Note: the PDK is modified. The flow below ran on IHP SG13G2 with a modified .lib file, in which the cells' delays, pin capacitances and power were randomly rescaled. The results are therefore not those of the original IHP SG13G2. The other PDK files (.lef, .gds, wire RC) are unchanged.

File: config.mk
export PLATFORM = ihp-sg13g2
export DESIGN_NAME = pdp_trace_sequencer_flat
export DESIGN_NICKNAME = d
export VERILOG_FILES = /design/src/rtl/pdp_trace_sequencer_if.sv /design/src/rtl/pdp_trace_sequencer.sv /design/src/flat_wrapper.sv
export SDC_FILE = /design/constraint.sdc
export NUM_CORES = 2
export LEC_CHECK = 0
export BUFFER_PORTS_ARGS = -buffer_cell sg13g2_buf_1
export CORE_ASPECT_RATIO = 1.25
export CORE_UTILIZATION = 30
export CTS_CLUSTER_DIAMETER = 60
export DETAILED_ROUTE_END_ITERATION = 6
export HOLD_SLACK_MARGIN = 0.1
export LIB_FILES = /design/modified/sg13g2_stdcell_typ_1p20V_25C.lib
export SLEW_MARGIN = 20
export SYNTH_ARGS = -nofsm -noshare
export SYNTH_HDL_FRONTEND = slang
export SYNTH_SLANG_ARGS = --single-unit
File: constraint.sdc
create_clock -name clk -period 2.05 [get_ports clk]
set_input_delay 0 -clock clk [delete_from_list [all_inputs] [get_ports clk]]
set_output_delay 0 -clock clk [all_outputs]
set_load 0.05 [all_outputs]
File: src/rtl/pdp_trace_sequencer_if.sv
// Core -> sequencer -> display signal bundle for the PDP-11 trace path.
// PDP_TRACE_STATS_EN adds the per-type record counters.
interface pdp_trace_sequencer_if #(
  parameter int CNT_W = 32
);
  logic             mode;
  logic             ret_valid;
  logic             ret_ready;
  logic [1:0]       ret_type;
  logic             ret_halt;
  logic [6:0]       ret_opid;
  logic [127:0]     ret_regs;
  logic [3:0]       ret_flags;
  logic             disp_valid;
  logic             disp_ready;
  logic [1:0]       disp_type;
  logic             disp_halt;
  logic [6:0]       disp_opid;
  logic [3:0]       disp_flags;
  logic [127:0]     disp_regs;
  logic [CNT_W-1:0] disp_seq;
  logic [CNT_W-1:0] num_instr;
  logic             sim_done;
  logic             bad_type;
`ifdef PDP_TRACE_STATS_EN
  logic [CNT_W-1:0] cnt_double;
  logic [CNT_W-1:0] cnt_single;
  logic [CNT_W-1:0] cnt_branch;
`endif

  modport slave (
    input  mode, ret_valid, ret_type, ret_halt, ret_opid, ret_regs, ret_flags, disp_ready,
`ifdef PDP_TRACE_STATS_EN
    output cnt_double, cnt_single, cnt_branch,
`endif
    output ret_ready, disp_valid, disp_type, disp_halt, disp_opid, disp_flags, disp_regs,
    output disp_seq, num_instr, sim_done, bad_type
  );

  modport master (
    output mode, ret_valid, ret_type, ret_halt, ret_opid, ret_regs, ret_flags, disp_ready,
`ifdef PDP_TRACE_STATS_EN
    input  cnt_double, cnt_single, cnt_branch,
`endif
    input  ret_ready, disp_valid, disp_type, disp_halt, disp_opid, disp_flags, disp_regs,
    input  disp_seq, num_instr, sim_done, bad_type
  );
endinterface

File: src/rtl/pdp_trace_sequencer.sv
// Buffers retired-instruction trace records and presents them to the display stage.
// Optional PDP_TRACE_STATS_EN builds per-type counters of accepted non-HALT records.
//
// state     | meaning
// S_IDLE    | nothing presented; pop head (discard or present)
// S_PRESENT | record held on disp_* until disp_ready
// S_DONE    | HALT delivered; terminal until reset
module pdp_trace_sequencer #(
  parameter int DEPTH = 8,
  parameter int CNT_W = 32
) (
  input logic                  clk,
  input logic                  reset_n,
  pdp_trace_sequencer_if.slave bus
);
  localparam int          AW      = $clog2(DEPTH);
  localparam logic [AW:0] LP_FULL = (AW+1)'(DEPTH);

  typedef struct packed {
    logic [1:0]       typ;
    logic             halt;
    logic [6:0]       opid;
    logic [3:0]       flags;
    logic [127:0]     regs;
    logic [CNT_W-1:0] seq;
  } rec_t;

  typedef enum logic [1:0] {S_IDLE = 2'd0, S_PRESENT = 2'd1, S_DONE = 2'd2} state_t;

  rec_t             r_mem [DEPTH];
  logic [AW-1:0]    r_wr_ptr, r_rd_ptr;
  logic [AW:0]      r_count;
  state_t           r_state;
  logic             r_ret_ready, r_halt_seen, r_sim_done, r_bad_type;
  logic [CNT_W-1:0] r_num_instr;
  logic             r_disp_valid, r_disp_halt;
  logic [1:0]       r_disp_type;
  logic [6:0]       r_disp_opid;
  logic [3:0]       r_disp_flags;
  logic [127:0]     r_disp_regs;
  logic [CNT_W-1:0] r_disp_seq;

  rec_t             w_head;
  logic             w_push, w_pop, w_ack, w_show, w_halt_nxt, w_done_nxt;
  logic [AW:0]      w_count_nxt;
  logic [15:0]      w_pc;
  logic [CNT_W-1:0] w_seq;

  assign w_head      = r_mem[r_rd_ptr];
  assign w_push      = bus.ret_valid && r_ret_ready;
  assign w_ack       = (r_state == S_PRESENT) && bus.disp_ready;
  assign w_show      = bus.mode || w_head.halt;
  // Head leaves the FIFO whenever IDLE, or on a non-HALT ack (back-to-back)
  assign w_pop       = (r_count != '0) && ((r_state == S_IDLE) || (w_ack && !r_disp_halt));
  assign w_count_nxt = r_count + (AW+1)'(w_push) - (AW+1)'(w_pop);
  assign w_halt_nxt  = r_halt_seen || (w_push && bus.ret_halt);
  assign w_done_nxt  = r_sim_done || (w_ack && r_disp_halt);
  assign w_pc        = w_head.halt ? w_head.regs[127:112] : w_head.regs[127:112] - 16'd2;
  assign w_seq       = r_num_instr + CNT_W'(1);

  always_ff @(posedge clk) begin
    if (w_push)
      r_mem[r_wr_ptr] <= {bus.ret_type, bus.ret_halt, bus.ret_opid, bus.ret_flags, bus.ret_regs, w_seq};
  end

`ifdef PDP_TRACE_STATS_EN
  logic [CNT_W-1:0] r_cnt_double, r_cnt_single, r_cnt_branch;
  always_ff @(posedge clk or negedge reset_n) begin
    if (!reset_n) begin
      r_cnt_double <= '0;
      r_cnt_single <= '0;
      r_cnt_branch <= '0;
    end else if (w_push && !bus.ret_halt) begin
      case (bus.ret_type)
        2'd0:    r_cnt_double <= r_cnt_double + CNT_W'(1);
        2'd1:    r_cnt_single <= r_cnt_single + CNT_W'(1);
        2'd2:    r_cnt_branch <= r_cnt_branch + CNT_W'(1);
        default: ;
      endcase
    end
  end
  assign bus.cnt_double = r_cnt_double;
  assign bus.cnt_single = r_cnt_single;
  assign bus.cnt_branch = r_cnt_branch;
`endif

  always_ff @(posedge clk or negedge reset_n) begin
    if (!reset_n) begin
      r_wr_ptr     <= '0;
      r_rd_ptr     <= '0;
      r_count      <= '0;
      r_state      <= S_IDLE;
      r_ret_ready  <= 1'b0;
      r_halt_seen  <= 1'b0;
      r_sim_done   <= 1'b0;
      r_bad_type   <= 1'b0;
      r_num_instr  <= '0;
      r_disp_valid <= 1'b0;
      r_disp_halt  <= 1'b0;
      r_disp_type  <= '0;
      r_disp_opid  <= '0;
      r_disp_flags <= '0;
      r_disp_regs  <= '0;
      r_disp_seq   <= '0;
    end else begin
      if (w_push) begin
        r_wr_ptr    <= r_wr_ptr + 1'b1;
        r_num_instr <= w_seq;
        if (bus.ret_type == 2'd3) r_bad_type <= 1'b1;
      end
      if (w_pop) r_rd_ptr <= r_rd_ptr + 1'b1;
      r_count     <= w_count_nxt;
      r_halt_seen <= w_halt_nxt;
      // Registered ready: look ahead at next occupancy so a full FIFO is never pushed
      r_ret_ready <= (w_count_nxt != LP_FULL) && !w_halt_nxt && !w_done_nxt;

      case (r_state)
        S_IDLE: begin
          if (w_pop && w_show) begin
            r_disp_valid <= 1'b1;
            r_disp_type  <= w_head.typ;
            r_disp_halt  <= w_head.halt;
            r_disp_opid  <= w_head.opid;
            r_disp_flags <= w_head.flags;
            r_disp_regs  <= {w_pc, w_head.regs[111:0]};
            r_disp_seq   <= w_head.seq;
            r_state      <= S_PRESENT;
          end
        end
        S_PRESENT: begin
          if (w_ack) begin
            if (r_disp_halt) begin
              r_disp_valid <= 1'b0;
              r_sim_done   <= 1'b1;
              r_state      <= S_DONE;
            end else if (w_pop && w_show) begin
              r_disp_type  <= w_head.typ;
              r_disp_halt  <= w_head.halt;
              r_disp_opid  <= w_head.opid;
              r_disp_flags <= w_head.flags;
              r_disp_regs  <= {w_pc, w_head.regs[111:0]};
              r_disp_seq   <= w_head.seq;
            end else begin
              r_disp_valid <= 1'b0;
              r_state      <= S_IDLE;
            end
          end
        end
        default: r_disp_valid <= 1'b0;
      endcase
    end
  end

  assign bus.ret_ready  = r_ret_ready;
  assign bus.disp_valid = r_disp_valid;
  assign bus.disp_type  = r_disp_type;
  assign bus.disp_halt  = r_disp_halt;
  assign bus.disp_opid  = r_disp_opid;
  assign bus.disp_flags = r_disp_flags;
  assign bus.disp_regs  = r_disp_regs;
  assign bus.disp_seq   = r_disp_seq;
  assign bus.num_instr  = r_num_instr;
  assign bus.sim_done   = r_sim_done;
  assign bus.bad_type   = r_bad_type;
endmodule
File: src/flat_wrapper.sv
// flat-port wrapper written by rule: the top's interface ports become plain ports
module pdp_trace_sequencer_flat 
#(
  parameter int DEPTH = 8,
  parameter int CNT_W = 32
)
  (clk, reset_n, bus_mode, bus_ret_valid, bus_ret_type, bus_ret_halt, bus_ret_opid, bus_ret_regs, bus_ret_flags, bus_disp_ready, bus_ret_ready, bus_disp_valid, bus_disp_type, bus_disp_halt, bus_disp_opid, bus_disp_flags, bus_disp_regs, bus_disp_seq, bus_num_instr, bus_sim_done, bus_bad_type);
  pdp_trace_sequencer_if #(.CNT_W(CNT_W)) bus_i ();
  input logic clk;
  input logic reset_n;
  input wire logic [$bits(bus_i.mode)-1:0] bus_mode;
  input wire logic [$bits(bus_i.ret_valid)-1:0] bus_ret_valid;
  input wire logic [$bits(bus_i.ret_type)-1:0] bus_ret_type;
  input wire logic [$bits(bus_i.ret_halt)-1:0] bus_ret_halt;
  input wire logic [$bits(bus_i.ret_opid)-1:0] bus_ret_opid;
  input wire logic [$bits(bus_i.ret_regs)-1:0] bus_ret_regs;
  input wire logic [$bits(bus_i.ret_flags)-1:0] bus_ret_flags;
  input wire logic [$bits(bus_i.disp_ready)-1:0] bus_disp_ready;
  output wire logic [$bits(bus_i.ret_ready)-1:0] bus_ret_ready;
  output wire logic [$bits(bus_i.disp_valid)-1:0] bus_disp_valid;
  output wire logic [$bits(bus_i.disp_type)-1:0] bus_disp_type;
  output wire logic [$bits(bus_i.disp_halt)-1:0] bus_disp_halt;
  output wire logic [$bits(bus_i.disp_opid)-1:0] bus_disp_opid;
  output wire logic [$bits(bus_i.disp_flags)-1:0] bus_disp_flags;
  output wire logic [$bits(bus_i.disp_regs)-1:0] bus_disp_regs;
  output wire logic [$bits(bus_i.disp_seq)-1:0] bus_disp_seq;
  output wire logic [$bits(bus_i.num_instr)-1:0] bus_num_instr;
  output wire logic [$bits(bus_i.sim_done)-1:0] bus_sim_done;
  output wire logic [$bits(bus_i.bad_type)-1:0] bus_bad_type;
  assign bus_i.mode = bus_mode;
  assign bus_i.ret_valid = bus_ret_valid;
  assign bus_i.ret_type = bus_ret_type;
  assign bus_i.ret_halt = bus_ret_halt;
  assign bus_i.ret_opid = bus_ret_opid;
  assign bus_i.ret_regs = bus_ret_regs;
  assign bus_i.ret_flags = bus_ret_flags;
  assign bus_i.disp_ready = bus_disp_ready;
  assign bus_ret_ready = bus_i.ret_ready;
  assign bus_disp_valid = bus_i.disp_valid;
  assign bus_disp_type = bus_i.disp_type;
  assign bus_disp_halt = bus_i.disp_halt;
  assign bus_disp_opid = bus_i.disp_opid;
  assign bus_disp_flags = bus_i.disp_flags;
  assign bus_disp_regs = bus_i.disp_regs;
  assign bus_disp_seq = bus_i.disp_seq;
  assign bus_num_instr = bus_i.num_instr;
  assign bus_sim_done = bus_i.sim_done;
  assign bus_bad_type = bus_i.bad_type;
  pdp_trace_sequencer #(.DEPTH(DEPTH), .CNT_W(CNT_W)) u_core (.clk(clk), .reset_n(reset_n), .bus(bus_i));
endmodule
File: ihp-sg13g2_excerpts/config.mk
# From ihp-sg13g2/config.mk (excerpt)
# A value set with ?= is a default, which the design's own settings replace.
export DONT_USE_CELLS += \
sg13g2_lgcp_1 \
sg13g2_sighold \
sg13g2_slgcp_1 \
sg13g2_dfrbp_2
export IO_PLACER_V ?= Metal2
export IO_PLACER_H ?= Metal3
export CORE_MARGIN ?= 17.5
export PLACE_DENSITY ?= 0.65
export MIN_ROUTING_LAYER    ?= Metal2
export MAX_ROUTING_LAYER    ?= Metal5
File: ihp-sg13g2_excerpts/tech.lef
# From ihp-sg13g2/lef/sg13g2_tech.lef (excerpt)
LAYER Metal2
  TYPE ROUTING ;
  DIRECTION VERTICAL ;
  PITCH 0.48 ;
  WIDTH 0.20 ;
END Metal2
LAYER Metal3
  TYPE ROUTING ;
  DIRECTION HORIZONTAL ;
  PITCH 0.42 ;
  WIDTH 0.20 ;
END Metal3
LAYER Metal4
  TYPE ROUTING ;
  DIRECTION VERTICAL ;
  PITCH 0.48 ;
  WIDTH 0.20 ;
END Metal4
LAYER Metal5
  TYPE ROUTING ;
  DIRECTION HORIZONTAL ;
  PITCH 0.42 ;
  WIDTH 0.20 ;
END Metal5
# From ihp-sg13g2/lef/sg13g2_stdcell.lef (excerpt)
SITE CoreSite
  CLASS CORE ;
  SIZE 0.48 BY 3.78 ;
END CoreSite
File: ihp-sg13g2_excerpts/setRC.tcl
# From ihp-sg13g2/setRC.tcl (excerpt)
# kohm/um and pF/um, for estimates until the routed wires are extracted.
set_layer_rc -layer Metal2 -resistance 2.53519E-03 -capacitance 1.69121E-04
set_layer_rc -layer Metal3 -resistance 1.54329E-03 -capacitance 1.82832E-04
set_layer_rc -layer Metal4 -resistance 6.31424E-04 -capacitance 1.66454E-04
set_layer_rc -layer Metal5 -resistance 6.84051E-04 -capacitance 8.57431E-05
set_wire_rc -signal -resistance 2.07259E-03 -capacitance 1.73072E-04
set_wire_rc -clock -resistance 2.48603E-03 -capacitance 1.44812E-04
File: ihp-sg13g2_excerpts/modified/cells.lib
/* modified .lib (not the original values) */
/* An excerpt, not the whole library; the values are the modified ones that the flow read. Cells:
   for some kinds of gate, the type with the most total area after synthesis. It also covers part of
   the worst setup path after layout. Delay tables are given for some arcs of that path, cut to the
   rows and columns near its slews and loads. Of an arc's conditions, only those that set its delay
   on the path are kept. The other tables are samples, cut to their first index points. Other cells,
   attributes and tables are omitted. */
/* /design/modified/sg13g2_stdcell_typ_1p20V_25C.lib (modified) */
library (sg13g2_stdcell_typ_1p20V_25C) {
  delay_model : table_lookup;
  capacitive_load_unit (1,pf);
  leakage_power_unit : "1pW";
  time_unit : "1ns";
  voltage_unit : "1V";
  input_threshold_pct_fall : 50;
  input_threshold_pct_rise : 50;
  nom_voltage : 1.2;
  output_threshold_pct_fall : 50;
  output_threshold_pct_rise : 50;
  slew_lower_threshold_pct_fall : 20;
  slew_lower_threshold_pct_rise : 20;
  slew_upper_threshold_pct_fall : 80;
  slew_upper_threshold_pct_rise : 80;
  power_lut_template (POWER_7x7ds1) {
    variable_1 : input_transition_time;
    variable_2 : total_output_net_capacitance;
  }
  lu_table_template (TIMING_DELAY_7x7ds1) {
    variable_1 : input_net_transition;
    variable_2 : total_output_net_capacitance;
  }
  power_lut_template (passive_POWER_7x1ds1) {
    variable_1 : input_transition_time;
  }
  cell (sg13g2_a21oi_1) {
    area : 9.072;
    cell_leakage_power : 241.546;
    pin (Y) {
      direction : "output";
      function : "!((A1*A2)+B1)";
      max_capacitance : 0.3;
      timing () {
        related_pin : "A1";
        timing_sense : negative_unate;
        timing_type : combinational;
        cell_rise (TIMING_DELAY_7x7ds1) {
          index_1 ("0.0186, 0.0966");
          index_2 ("0.001, 0.0234");
          values ( \
            "0.068958, 0.262693", \
            "0.106792, 0.310408" \
          );
        }
      }
      internal_power () {
        related_pin : "B1";
        rise_power (POWER_7x7ds1) {
          index_1 ("0.0186, 0.0966");
          index_2 ("0.001, 0.0234, 0.039");
          values ( \
            "0.00114649, 0.00137523, 0.00135413", \
            "0.0011161, 0.00124801, 0.00127256" \
          );
        }
      }
    }
    pin (A1) {
      direction : "input";
      capacitance : 0.00241114;
    }
    pin (A2) {
      direction : "input";
      capacitance : 0.00243959;
    }
    pin (B1) {
      direction : "input";
      capacitance : 0.00230263;
    }
  }
  cell (sg13g2_and2_1) {
    area : 9.072;
    cell_leakage_power : 173.389;
    pin (X) {
      direction : "output";
      function : "(A*B)";
      max_capacitance : 0.3;
      timing () {
        related_pin : "A";
        timing_sense : positive_unate;
        timing_type : combinational;
        cell_rise (TIMING_DELAY_7x7ds1) {
          index_1 ("0.0186, 0.0966");
          index_2 ("0.001, 0.0234, 0.039");
          values ( \
            "0.0716013, 0.145889, 0.193088", \
            "0.106366, 0.181705, 0.228822" \
          );
        }
      }
    }
    pin (A) {
      direction : "input";
      capacitance : 0.00213575;
    }
    pin (B) {
      direction : "input";
      capacitance : 0.00213034;
    }
  }
  cell (sg13g2_buf_2) {
    area : 9.072;
    cell_leakage_power : 346.751;
    pin (X) {
      direction : "output";
      function : "A";
      max_capacitance : 0.6;
      timing () {
        related_pin : "A";
        timing_sense : positive_unate;
        timing_type : combinational;
        cell_fall (TIMING_DELAY_7x7ds1) {
          index_1 ("0.0186, 0.0966");
          index_2 ("0.001, 0.0468");
          values ( \
            "0.0958449, 0.192432", \
            "0.152806, 0.251434" \
          );
        }
      }
    }
    pin (A) {
      direction : "input";
      capacitance : 0.00201683;
    }
  }
  cell (sg13g2_dfrbpq_1) {
    area : 48.9888;
    cell_leakage_power : 541.147;
    pin (Q) {
      direction : "output";
      function : "IQ";
      max_capacitance : 0.3;
    }
    pin (CLK) {
      direction : "input";
      capacitance : 0.00216035;
      internal_power () {
        rise_power (passive_POWER_7x1ds1) {
          index_1 ("0.0186, 0.0966");
          values ( \
            "0.00574434, 0.00554346" \
          );
        }
      }
    }
    pin (D) {
      direction : "input";
      capacitance : 0.0011073;
    }
    pin (RESET_B) {
      direction : "input";
      capacitance : 0.00396759;
    }
    ff (IQ,IQN) {
      clear : "RESET_B'";
      clocked_on : "CLK";
      next_state : "D";
    }
  }
  cell (sg13g2_dfrbpq_2) {
    area : 50.8032;
    pin (Q) {
      direction : "output";
      function : "IQ";
      max_capacitance : 0.6;
      timing () {
        related_pin : "CLK";
        timing_sense : non_unate;
        timing_type : rising_edge;
        cell_rise (TIMING_DELAY_7x7ds1) {
          index_1 ("0.0186, 0.0966");
          index_2 ("0.001, 0.0468");
          values ( \
            "0.167479, 0.239245", \
            "0.205028, 0.276785" \
          );
        }
      }
    }
    pin (CLK) {
      direction : "input";
      capacitance : 0.00216767;
    }
    pin (D) {
      direction : "input";
      capacitance : 0.00111016;
    }
    pin (RESET_B) {
      direction : "input";
      capacitance : 0.00400196;
    }
    ff (IQ,IQN) {
      clear : "RESET_B'";
      clocked_on : "CLK";
      next_state : "D";
    }
  }
  cell (sg13g2_inv_1) {
    area : 5.4432;
    cell_leakage_power : 91.9847;
    pin (Y) {
      direction : "output";
      function : "!(A)";
      max_capacitance : 0.3;
      timing () {
        related_pin : "A";
        timing_sense : negative_unate;
        timing_type : combinational;
        cell_rise (TIMING_DELAY_7x7ds1) {
          index_1 ("0.0186, 0.0966, 0.174");
          index_2 ("0.001, 0.0234, 0.039");
          values ( \
            "0.0316696, 0.130741, 0.197331", \
            "0.0613434, 0.196164, 0.265407", \
            "0.0761673, 0.247986, 0.325305" \
          );
        }
      }
    }
    pin (A) {
      direction : "input";
      capacitance : 0.00283878;
    }
  }
  cell (sg13g2_mux2_1) {
    area : 18.144;
    cell_leakage_power : 497.605;
    pin (X) {
      direction : "output";
      function : "(!S*A0)+(S*A1)";
      max_capacitance : 0.3;
      timing () {
        related_pin : "A0";
        timing_sense : positive_unate;
        timing_type : combinational;
        cell_rise (TIMING_DELAY_7x7ds1) {
          index_1 ("0.0186, 0.0966, 0.174");
          index_2 ("0.001, 0.0234, 0.039");
          values ( \
            "0.0692086, 0.131073, 0.169959", \
            "0.100319, 0.162475, 0.201445", \
            "0.121489, 0.184428, 0.223523" \
          );
        }
      }
      internal_power () {
        related_pin : "S";
        rise_power (POWER_7x7ds1) {
          index_1 ("0.0186, 0.0966, 0.174");
          index_2 ("0.001, 0.0234, 0.039");
          values ( \
            "0.00571837, 0.00595814, 0.00597547", \
            "0.00566082, 0.00588844, 0.00592523", \
            "0.00564116, 0.00582418, 0.00586299" \
          );
        }
      }
    }
    pin (A0) {
      direction : "input";
      capacitance : 0.00286397;
    }
    pin (A1) {
      direction : "input";
      capacitance : 0.00297115;
    }
    pin (S) {
      direction : "input";
      capacitance : 0.00520182;
    }
  }
  cell (sg13g2_nand2_1) {
    area : 7.2576;
    cell_leakage_power : 122.681;
    pin (Y) {
      direction : "output";
      function : "!(A*B)";
      max_capacitance : 0.3;
    }
    pin (A) {
      direction : "input";
      capacitance : 0.00202015;
    }
    pin (B) {
      direction : "input";
      capacitance : 0.00208468;
    }
  }
  cell (sg13g2_nand4_1) {
    area : 10.8864;
    pin (Y) {
      direction : "output";
      function : "!(A*B*C*D)";
      max_capacitance : 0.3;
      timing () {
        related_pin : "D";
        timing_sense : negative_unate;
        timing_type : combinational;
        cell_fall (TIMING_DELAY_7x7ds1) {
          index_1 ("0.0186, 0.0966");
          index_2 ("0.001, 0.0234, 0.039");
          values ( \
            "0.107014, 0.336548, 0.494636", \
            "0.140344, 0.374081, 0.532635" \
          );
        }
      }
    }
    pin (A) {
      direction : "input";
      capacitance : 0.00200972;
    }
    pin (B) {
      direction : "input";
      capacitance : 0.00210724;
    }
    pin (C) {
      direction : "input";
      capacitance : 0.00212035;
    }
    pin (D) {
      direction : "input";
      capacitance : 0.00209954;
    }
  }
  cell (sg13g2_nor2_1) {
    area : 7.2576;
    cell_leakage_power : 107.801;
    pin (Y) {
      direction : "output";
      function : "!(A+B)";
      max_capacitance : 0.3;
    }
    pin (A) {
      direction : "input";
      capacitance : 0.00249336;
    }
    pin (B) {
      direction : "input";
      capacitance : 0.00239363;
    }
  }
  cell (sg13g2_nor4_2) {
    area : 21.7728;
    pin (Y) {
      direction : "output";
      function : "!(A+B+C+D)";
      max_capacitance : 0.6;
      timing () {
        related_pin : "A";
        timing_sense : negative_unate;
        timing_type : combinational;
        cell_rise (TIMING_DELAY_7x7ds1) {
          index_1 ("0.0966, 0.174");
          index_2 ("0.001, 0.0468, 0.078");
          values ( \
            "0.121627, 0.366787, 0.531474", \
            "0.136449, 0.384172, 0.549046" \
          );
        }
      }
    }
    pin (A) {
      direction : "input";
      capacitance : 0.00472228;
    }
    pin (B) {
      direction : "input";
      capacitance : 0.00468807;
    }
    pin (C) {
      direction : "input";
      capacitance : 0.00465109;
    }
    pin (D) {
      direction : "input";
      capacitance : 0.00453786;
    }
  }
  cell (sg13g2_o21ai_1) {
    area : 9.072;
    cell_leakage_power : 131.706;
    pin (Y) {
      direction : "output";
      function : "!((A1+A2)*B1)";
      max_capacitance : 0.3;
      timing () {
        related_pin : "A1";
        timing_sense : negative_unate;
        timing_type : combinational;
        cell_rise (TIMING_DELAY_7x7ds1) {
          index_1 ("0.0186, 0.0966, 0.174");
          index_2 ("0.001, 0.0234");
          values ( \
            "0.078873, 0.26388", \
            "0.112511, 0.302118", \
            "0.134383, 0.334843" \
          );
        }
      }
    }
    pin (A1) {
      direction : "input";
      capacitance : 0.00296696;
    }
    pin (A2) {
      direction : "input";
      capacitance : 0.00293973;
    }
    pin (B1) {
      direction : "input";
      capacitance : 0.00282447;
    }
  }
  cell (sg13g2_or2_1) {
    area : 9.072;
    cell_leakage_power : 251.62;
    pin (X) {
      direction : "output";
      function : "(A+B)";
      max_capacitance : 0.3;
    }
    pin (A) {
      direction : "input";
      capacitance : 0.0017775;
    }
    pin (B) {
      direction : "input";
      capacitance : 0.00165393;
    }
  }
  cell (sg13g2_or4_1) {
    area : 14.5152;
    pin (X) {
      direction : "output";
      function : "(A+B+C+D)";
      max_capacitance : 0.3;
      timing () {
        related_pin : "D";
        timing_sense : positive_unate;
        timing_type : combinational;
        cell_fall (TIMING_DELAY_7x7ds1) {
          index_1 ("0.0186, 0.0966, 0.174");
          index_2 ("0.001, 0.0234");
          values ( \
            "0.142124, 0.229713", \
            "0.168242, 0.256189", \
            "0.192453, 0.280803" \
          );
        }
      }
    }
    pin (A) {
      direction : "input";
      capacitance : 0.00186325;
    }
    pin (B) {
      direction : "input";
      capacitance : 0.00179795;
    }
    pin (C) {
      direction : "input";
      capacitance : 0.00177436;
    }
    pin (D) {
      direction : "input";
      capacitance : 0.00171525;
    }
  }
  cell (sg13g2_tiehi) {
    area : 7.2576;
    cell_leakage_power : 58.0661;
    pin (L_HI) {
      direction : "output";
      function : "1";
    }
  }
  cell (sg13g2_xnor2_1) {
    area : 14.5152;
    cell_leakage_power : 202.558;
    pin (Y) {
      direction : "output";
      function : "!(A^B)";
      max_capacitance : 0.3;
    }
    pin (A) {
      direction : "input";
      capacitance : 0.00494718;
    }
    pin (B) {
      direction : "input";
      capacitance : 0.00447771;
    }
  }
  cell (sg13g2_xor2_1) {
    area : 14.5152;
    pin (X) {
      direction : "output";
      function : "(A^B)";
      max_capacitance : 0.3;
      timing () {
        related_pin : "B";
        timing_sense : positive_unate;
        timing_type : combinational;
        when : "!A";
        cell_fall (TIMING_DELAY_7x7ds1) {
          index_1 ("0.0966, 0.174");
          index_2 ("0.001, 0.0234");
          values ( \
            "0.139101, 0.216422", \
            "0.165457, 0.244724" \
          );
        }
      }
    }
    pin (A) {
      direction : "input";
      capacitance : 0.00505584;
    }
    pin (B) {
      direction : "input";
      capacitance : 0.00451934;
    }
  }
}
# results with the modified .lib
Cells and area after synthesis, for the excerpt's cell types:

Instances and area
* dfrbpq_1: number 1615, area 79116.9 um2
* mux2_1: number 1172, area 21264.8 um2
* a21oi_1: number 371, area 3365.7 um2
* buf_2: number 256, area 2322.4 um2
* o21ai_1: number 206, area 1868.8 um2
* nor2_1: number 250, area 1814.4 um2
* nand2_1: number 232, area 1683.8 um2
* xnor2_1: number 49, area 711.2 um2
* xor2_1: number 35, area 508.0 um2
* nand4_1: number 16, area 174.2 um2
* inv_1: number 16, area 87.1 um2
* and2_1: number 9, area 81.6 um2
* nor4_2: number 3, area 65.3 um2
* or2_1: number 6, area 54.4 um2
* or4_1: number 3, area 43.5 um2
* tiehi: number 1, area 7.3 um2
* types not in the excerpt (16): number 912, area 18506.8 um2
* all cells: number 5152, area 131676.3 um2

Worst setup path after layout, arc by arc:

Extracted parasitics: loads include the wires, and delays are computed at the effective capacitance, not at the whole load.

* kind: reg-to-reg
* launch clock arrival: 0.6473 ns

Arc by arc
* dfrbpq_2: arc CLK to Q, transitions rise to rise, wire delay to the input 0.0000 ns, input transition 0.0362 ns, output load 0.0083 pF, cell delay 0.1873 ns, arrival at the output 0.8347 ns
* nand4_1: arc D to Y, transitions rise to fall, wire delay to the input 0.0001 ns, input transition 0.0318 ns, output load 0.0030 pF, cell delay 0.1333 ns, arrival at the output 0.9681 ns
* buf_2: arc A to X, transitions fall to fall, wire delay to the input 0.0000 ns, input transition 0.0929 ns, output load 0.0194 pF, cell delay 0.1894 ns, arrival at the output 1.1574 ns
* or4_1: arc D to X, transitions fall to fall, wire delay to the input 0.0004 ns, input transition 0.0676 ns, output load 0.0188 pF, cell delay 0.2281 ns, arrival at the output 1.3860 ns
* nor4_2: arc A to Y, transitions fall to rise, wire delay to the input 0.0006 ns, input transition 0.0972 ns, output load 0.0118 pF, cell delay 0.1793 ns, arrival at the output 1.5659 ns
* buf_8: arc A to X, transitions rise to rise, wire delay to the input 0.0001 ns, input transition 0.1470 ns, output load 0.0354 pF, cell delay 0.1937 ns, arrival at the output 1.7597 ns
* nand4_1: arc D to Y, transitions rise to fall, wire delay to the input 0.0017 ns, input transition 0.0560 ns, output load 0.0056 pF, cell delay 0.1705 ns, arrival at the output 1.9319 ns
* xor2_1: arc B to X, transitions fall to fall, wire delay to the input 0.0000 ns, input transition 0.1575 ns, output load 0.0102 pF, cell delay 0.1922 ns, arrival at the output 2.1242 ns
* buf_8: arc A to X, transitions fall to fall, wire delay to the input 0.0002 ns, input transition 0.1202 ns, output load 0.0602 pF, cell delay 0.2007 ns, arrival at the output 2.3251 ns
* a21oi_1: arc A1 to Y, transitions fall to rise, wire delay to the input 0.0039 ns, input transition 0.0632 ns, output load 0.0044 pF, cell delay 0.1213 ns, arrival at the output 2.4504 ns

* arrival: 2.4504 ns
* data required time: 2.5634 ns
* path slack: 0.1130 ns

# results with the modified .lib
==> out/metrics.yaml <==
outcome: "complete, but fails checks"
violations: "fanout limit"
yosys_warnings: 1
drive_gt1_share_pct: 10.8
grt_max_degree: 9
place_congestion: 0.500
rows: 195
die_x_um: 628
metal2Wirelength_mm: 143
area_delta_synth_final_pct: 24.4
finalNonFillerCells: 7711
endpoint: "u_core.r_mem[1][29]$_DFFE_PP_"
p_leak_nw: 19400
end_kind: "flip-flop"
die_height_um: 776
clock_path_buffers: 4
grt_first_pass_wirelength_mm: 391
power_density_mw_per_mm2: 490
setup_viol: 0
rsz0062_at_grt: "true"
vias: 44600
final.setup_skew_ns: 0.0173
metal3_usage_pct: 11.2
slowest_stage: "or4_1"
synth.distinct_cells: 32
critPathKind: "flip-flop to flip-flop"
crit_chain: "nand4_1 -> buf_2 -> or4_1 -> nor4_2 -> buf_8 -> nand4_1 -> xor2_1 -> buf_8 -> a21oi_1"
p_switching_mw: 25.2
synth_top_flop_cell: "dfrbpq_1"
stdcell_area_sq_mm: 0.164
first_global_vias: 49300
place_hpwl_mm: 202
p_int_mw: 54.9
finalCriticalPeriod_ns: 1.94
avgViaCountPerCell: 5.79
grt_use_metal4_pct: 0.0935
holdWs_ns: 0.291
clk_pin_slew_worst_paths_ns: 0.04
first_iter_violations: 1592
hold_viol: 0
pwr-share-comb_pct: 29.2
yosysTopAreaCellShare_pct: 60.1
track_usage_pct: 6.84
fp.coreArea_sq_mm: 0.436
fin_util_pct: 37.6
grt-busiest-layer: "Metal2"
synth_area_leaders: "dfrbpq_1 (60%), mux2_1 (16%), mux4_1 (10%), a21oi_1 (2.6%), buf_2 (1.8%)"
cts_made_buffers: 261
io-pin-count: 357
wl_per_cell_um: 34.2
dp.cells: 7182
syn_avg_cell_area_sq_um: 25.6
antenna_found_initial: 13
tap_cells: 0
initial_core_util_pct: 30.2
ant_nets: 0
cts_max_level: 5
cap_viol_max_count: 0
first_pass_iters: 5
path_max_fanout: 8
slew_violations: 0
nNetsFinal: 7798
placed_area_sq_mm: 0.146
wl_metal3_mm: 117
metal2_usage_pct: 16.5
cts_root_buffer: "buf_16"
drt-total-wl_mm: 264
max-slew-margin-rel_pct: 75.6
post-route-period-util_pct: 94.5
fin_setup_tns_ns: 0
r2r_cells: 9
drc: 0
crit_path_start_kind: "flip-flop"
critPathMaxStageDelay_ns: 0.23
syn_inst: 5152
syn_area_sq_mm: 0.132
drv_fanout: 1
cts.sinks: 1615
swShare_pct: 31.5
grt_remaining_overflow: 0
critPathLaunch: "u_core.bus.num_instr[3]$_DFFE_PN0P_"
postLayoutSetupSlackWorst_ns: 0.113
synth_seq_cells: 1615
dpl_worst_slack_ns: -0.637
ys_seq_area_share_pct: 60.1
regToRegSetupSlack_ns: 0.11
hold_path.class: "flip-flop to flip-flop"
power_frac_clock_pct: 24.7
r2r-start: "u_core.bus.num_instr[3]$_DFFE_PN0P_"
cts_tree: "done"
r2r_end: "u_core.r_mem[1][29]$_DFFE_PP_"
dr_wl_metal4_mm: 3.02
worst_pin_slew_ns: 0.612
die-area_sq_mm: 0.487
clk-insertion-delay-late_ns: 0.66
synth_area_leader_cell: "dfrbpq_1"
numPortBuffers: 356
max_freq_ghz: 0.516
sequentialPowerShare_pct: 46.1
worstPathRequired_ns: 2.56
worstPathArrival_ns: 2.45
ir_drop_v: 0.0241
power_mw: 80.2
## cell usage after synthesis (35+ instances only)
master / number
buf_1: 256
buf_4: 75
a21oi_1: 371
mux4_1: 344
mux2_1: 1172
nor2b_1: 161
nor2_1: 250
xor2_1: 35
o21ai_1: 206
buf_2: 256
nand2_1: 232
dfrbpq_1: 1615
xnor2_1: 49
## worst max-delay path: cells and delay by family, from the launching register on
family	cells	cell delay [ns]
buf+inv	3	0.58
xor+xnor	1	0.19
flops	1	0.19
simple gates	4	0.71
compound gates	1	0.12
## final cells by class
class                      instances  area [sq um]
fill                           25900        272000
sequential                      1615         79100
multi-input combinational       2920         47000
timing repair buffer            1445         14600
clock buffer                     296         12700
tie                             1392         10100
clock inverter                    21           178
inverter                          16          87.1
antenna                            6          32.7
## power by group through the flow
| stage | clock [mW] | combinational (mW) | sequential [mW] |
|---|---|---|---|
| 2_1_floorplan | 0 | 15.6 | 37.1 |
| 3_3_place_gp | 0 | 22.5 | 36.9 |
| 3_5_place_dp | 0 | 22.9 | 37.3 |
| 4_1_cts | 20.0 | 23.5 | 37.1 |
| 5_1_grt | 21.2 | 25.8 | 38.0 |
| 6_report | 19.8 | 23.4 | 37.0 |
## cells by family (layout without fill, tap and decap cells)
logic type,Yosys count,after routing,share of synthesized area (%)
compound gates,595,595,4.16
flops,1615,1615,60.1
simple gates,725,725,4.42
buf+inv,616,1778,4.30
other cells,1,1398,0.00551
mux,1516,1516,26.1
xor+xnor,84,84,0.926
## flip-flops by register name, summed over array words and instances, names as in the netlist, 2 cells and up
| signal | cells |
|---|---|
| u_core.bus.disp_flags | 4 |
| u_core.bus.disp_opid | 7 |
| u_core.bus.disp_regs | 128 |
| u_core.bus.disp_seq | 32 |
| u_core.bus.disp_type | 2 |
| u_core.bus.num_instr | 32 |
| u_core.r_count | 4 |
| u_core.r_mem | 1392 |
| u_core.r_rd_ptr | 3 |
| u_core.r_state | 2 |
| u_core.r_wr_ptr | 3 |
## cell usage in the layout, fill, tap and decap left out, types with 3 or more instances in the layout
| master | Yosys | final |
|---|---|---|
| dfrbpq_1 | 1615 | 1607 |
| tiehi | 1 | 1392 |
| mux2_1 | 1172 | 1171 |
| buf_1 | 256 | 792 |
| a21oi_1 | 371 | 358 |
| mux4_1 | 344 | 344 |
| buf_2 | 256 | 326 |
| buf_16 | 0 | 275 |
| nor2_1 | 250 | 247 |
| nand2_1 | 232 | 230 |
| o21ai_1 | 206 | 206 |
| dlygate4sd3_1 | 0 | 180 |
| nor2b_1 | 161 | 161 |
| buf_4 | 75 | 89 |
| buf_8 | 13 | 79 |
| xnor2_1 | 49 | 49 |
| xor2_1 | 35 | 35 |
| nand3_1 | 20 | 20 |
| a21oi_2 | 7 | 20 |
| inv_1 | 16 | 16 |
| nand4_1 | 16 | 16 |
| inv_2 | 0 | 14 |
| and2_1 | 9 | 9 |
| dfrbpq_2 | 0 | 8 |
| inv_4 | 0 | 7 |
| antennanp | 0 | 6 |
| or2_1 | 6 | 6 |
| a21o_1 | 5 | 5 |
| nor3_2 | 0 | 5 |
| nor3_1 | 10 | 5 |
| nand2b_1 | 4 | 4 |
| nor4_2 | 3 | 4 |
| nand3b_1 | 4 | 4 |
| a221oi_1 | 3 | 3 |
| a22oi_1 | 3 | 3 |
| and3_1 | 3 | 3 |
| or4_1 | 3 | 3 |
| nor2_2 | 0 | 3 |
## layer usage
layer | vias to the layer above | part of all wire (%)
Metal5 | - | 0.019
Metal4 | 10 | 1.1
Metal3 | 368 | 44
Metal2 | 20600 | 54
Metal1 | 23700 | -
## repair_timing
item / 4_1_cts / 5_1_grt
setup buffers: 10 / 18
setup endpoints to repair: 1075 / 826
endpoints found under the hold margin: 1162 / 65
gates resized for setup: 237 / 117
pin swaps: 7 / 12
hold buffers: 167 / 13
## how the worst min path moves through the flow
stage / end / cells after the start / slack (ns) / from
after global routing: u_core.r_mem[5][167]$_DFFE_PP_ / 3 / 0.10 / bus_ret_opid[3]
after floorplan: u_core.bus.bad_type$_DFFE_PN0P_ / 0 / 0.1 / reset_n
after detailed placement: u_core.bus.bad_type$_DFFE_PN0P_ / 3 / 0.27 / bus_ret_type[0]
final: u_core.bus.disp_regs[113]$_DFFE_PN0P_ / 2 / 0.29 / u_core.bus.disp_regs[113]$_DFFE_PN0P_
after CTS: u_core.r_mem[0][74]$_DFFE_PP_ / 2 / -0.49 / bus_ret_regs[42]
after global placement: u_core.bus.bad_type$_DFFE_PN0P_ / 3 / 0.25 / bus_ret_type[0]
Power figures use the tool's default switching activity.
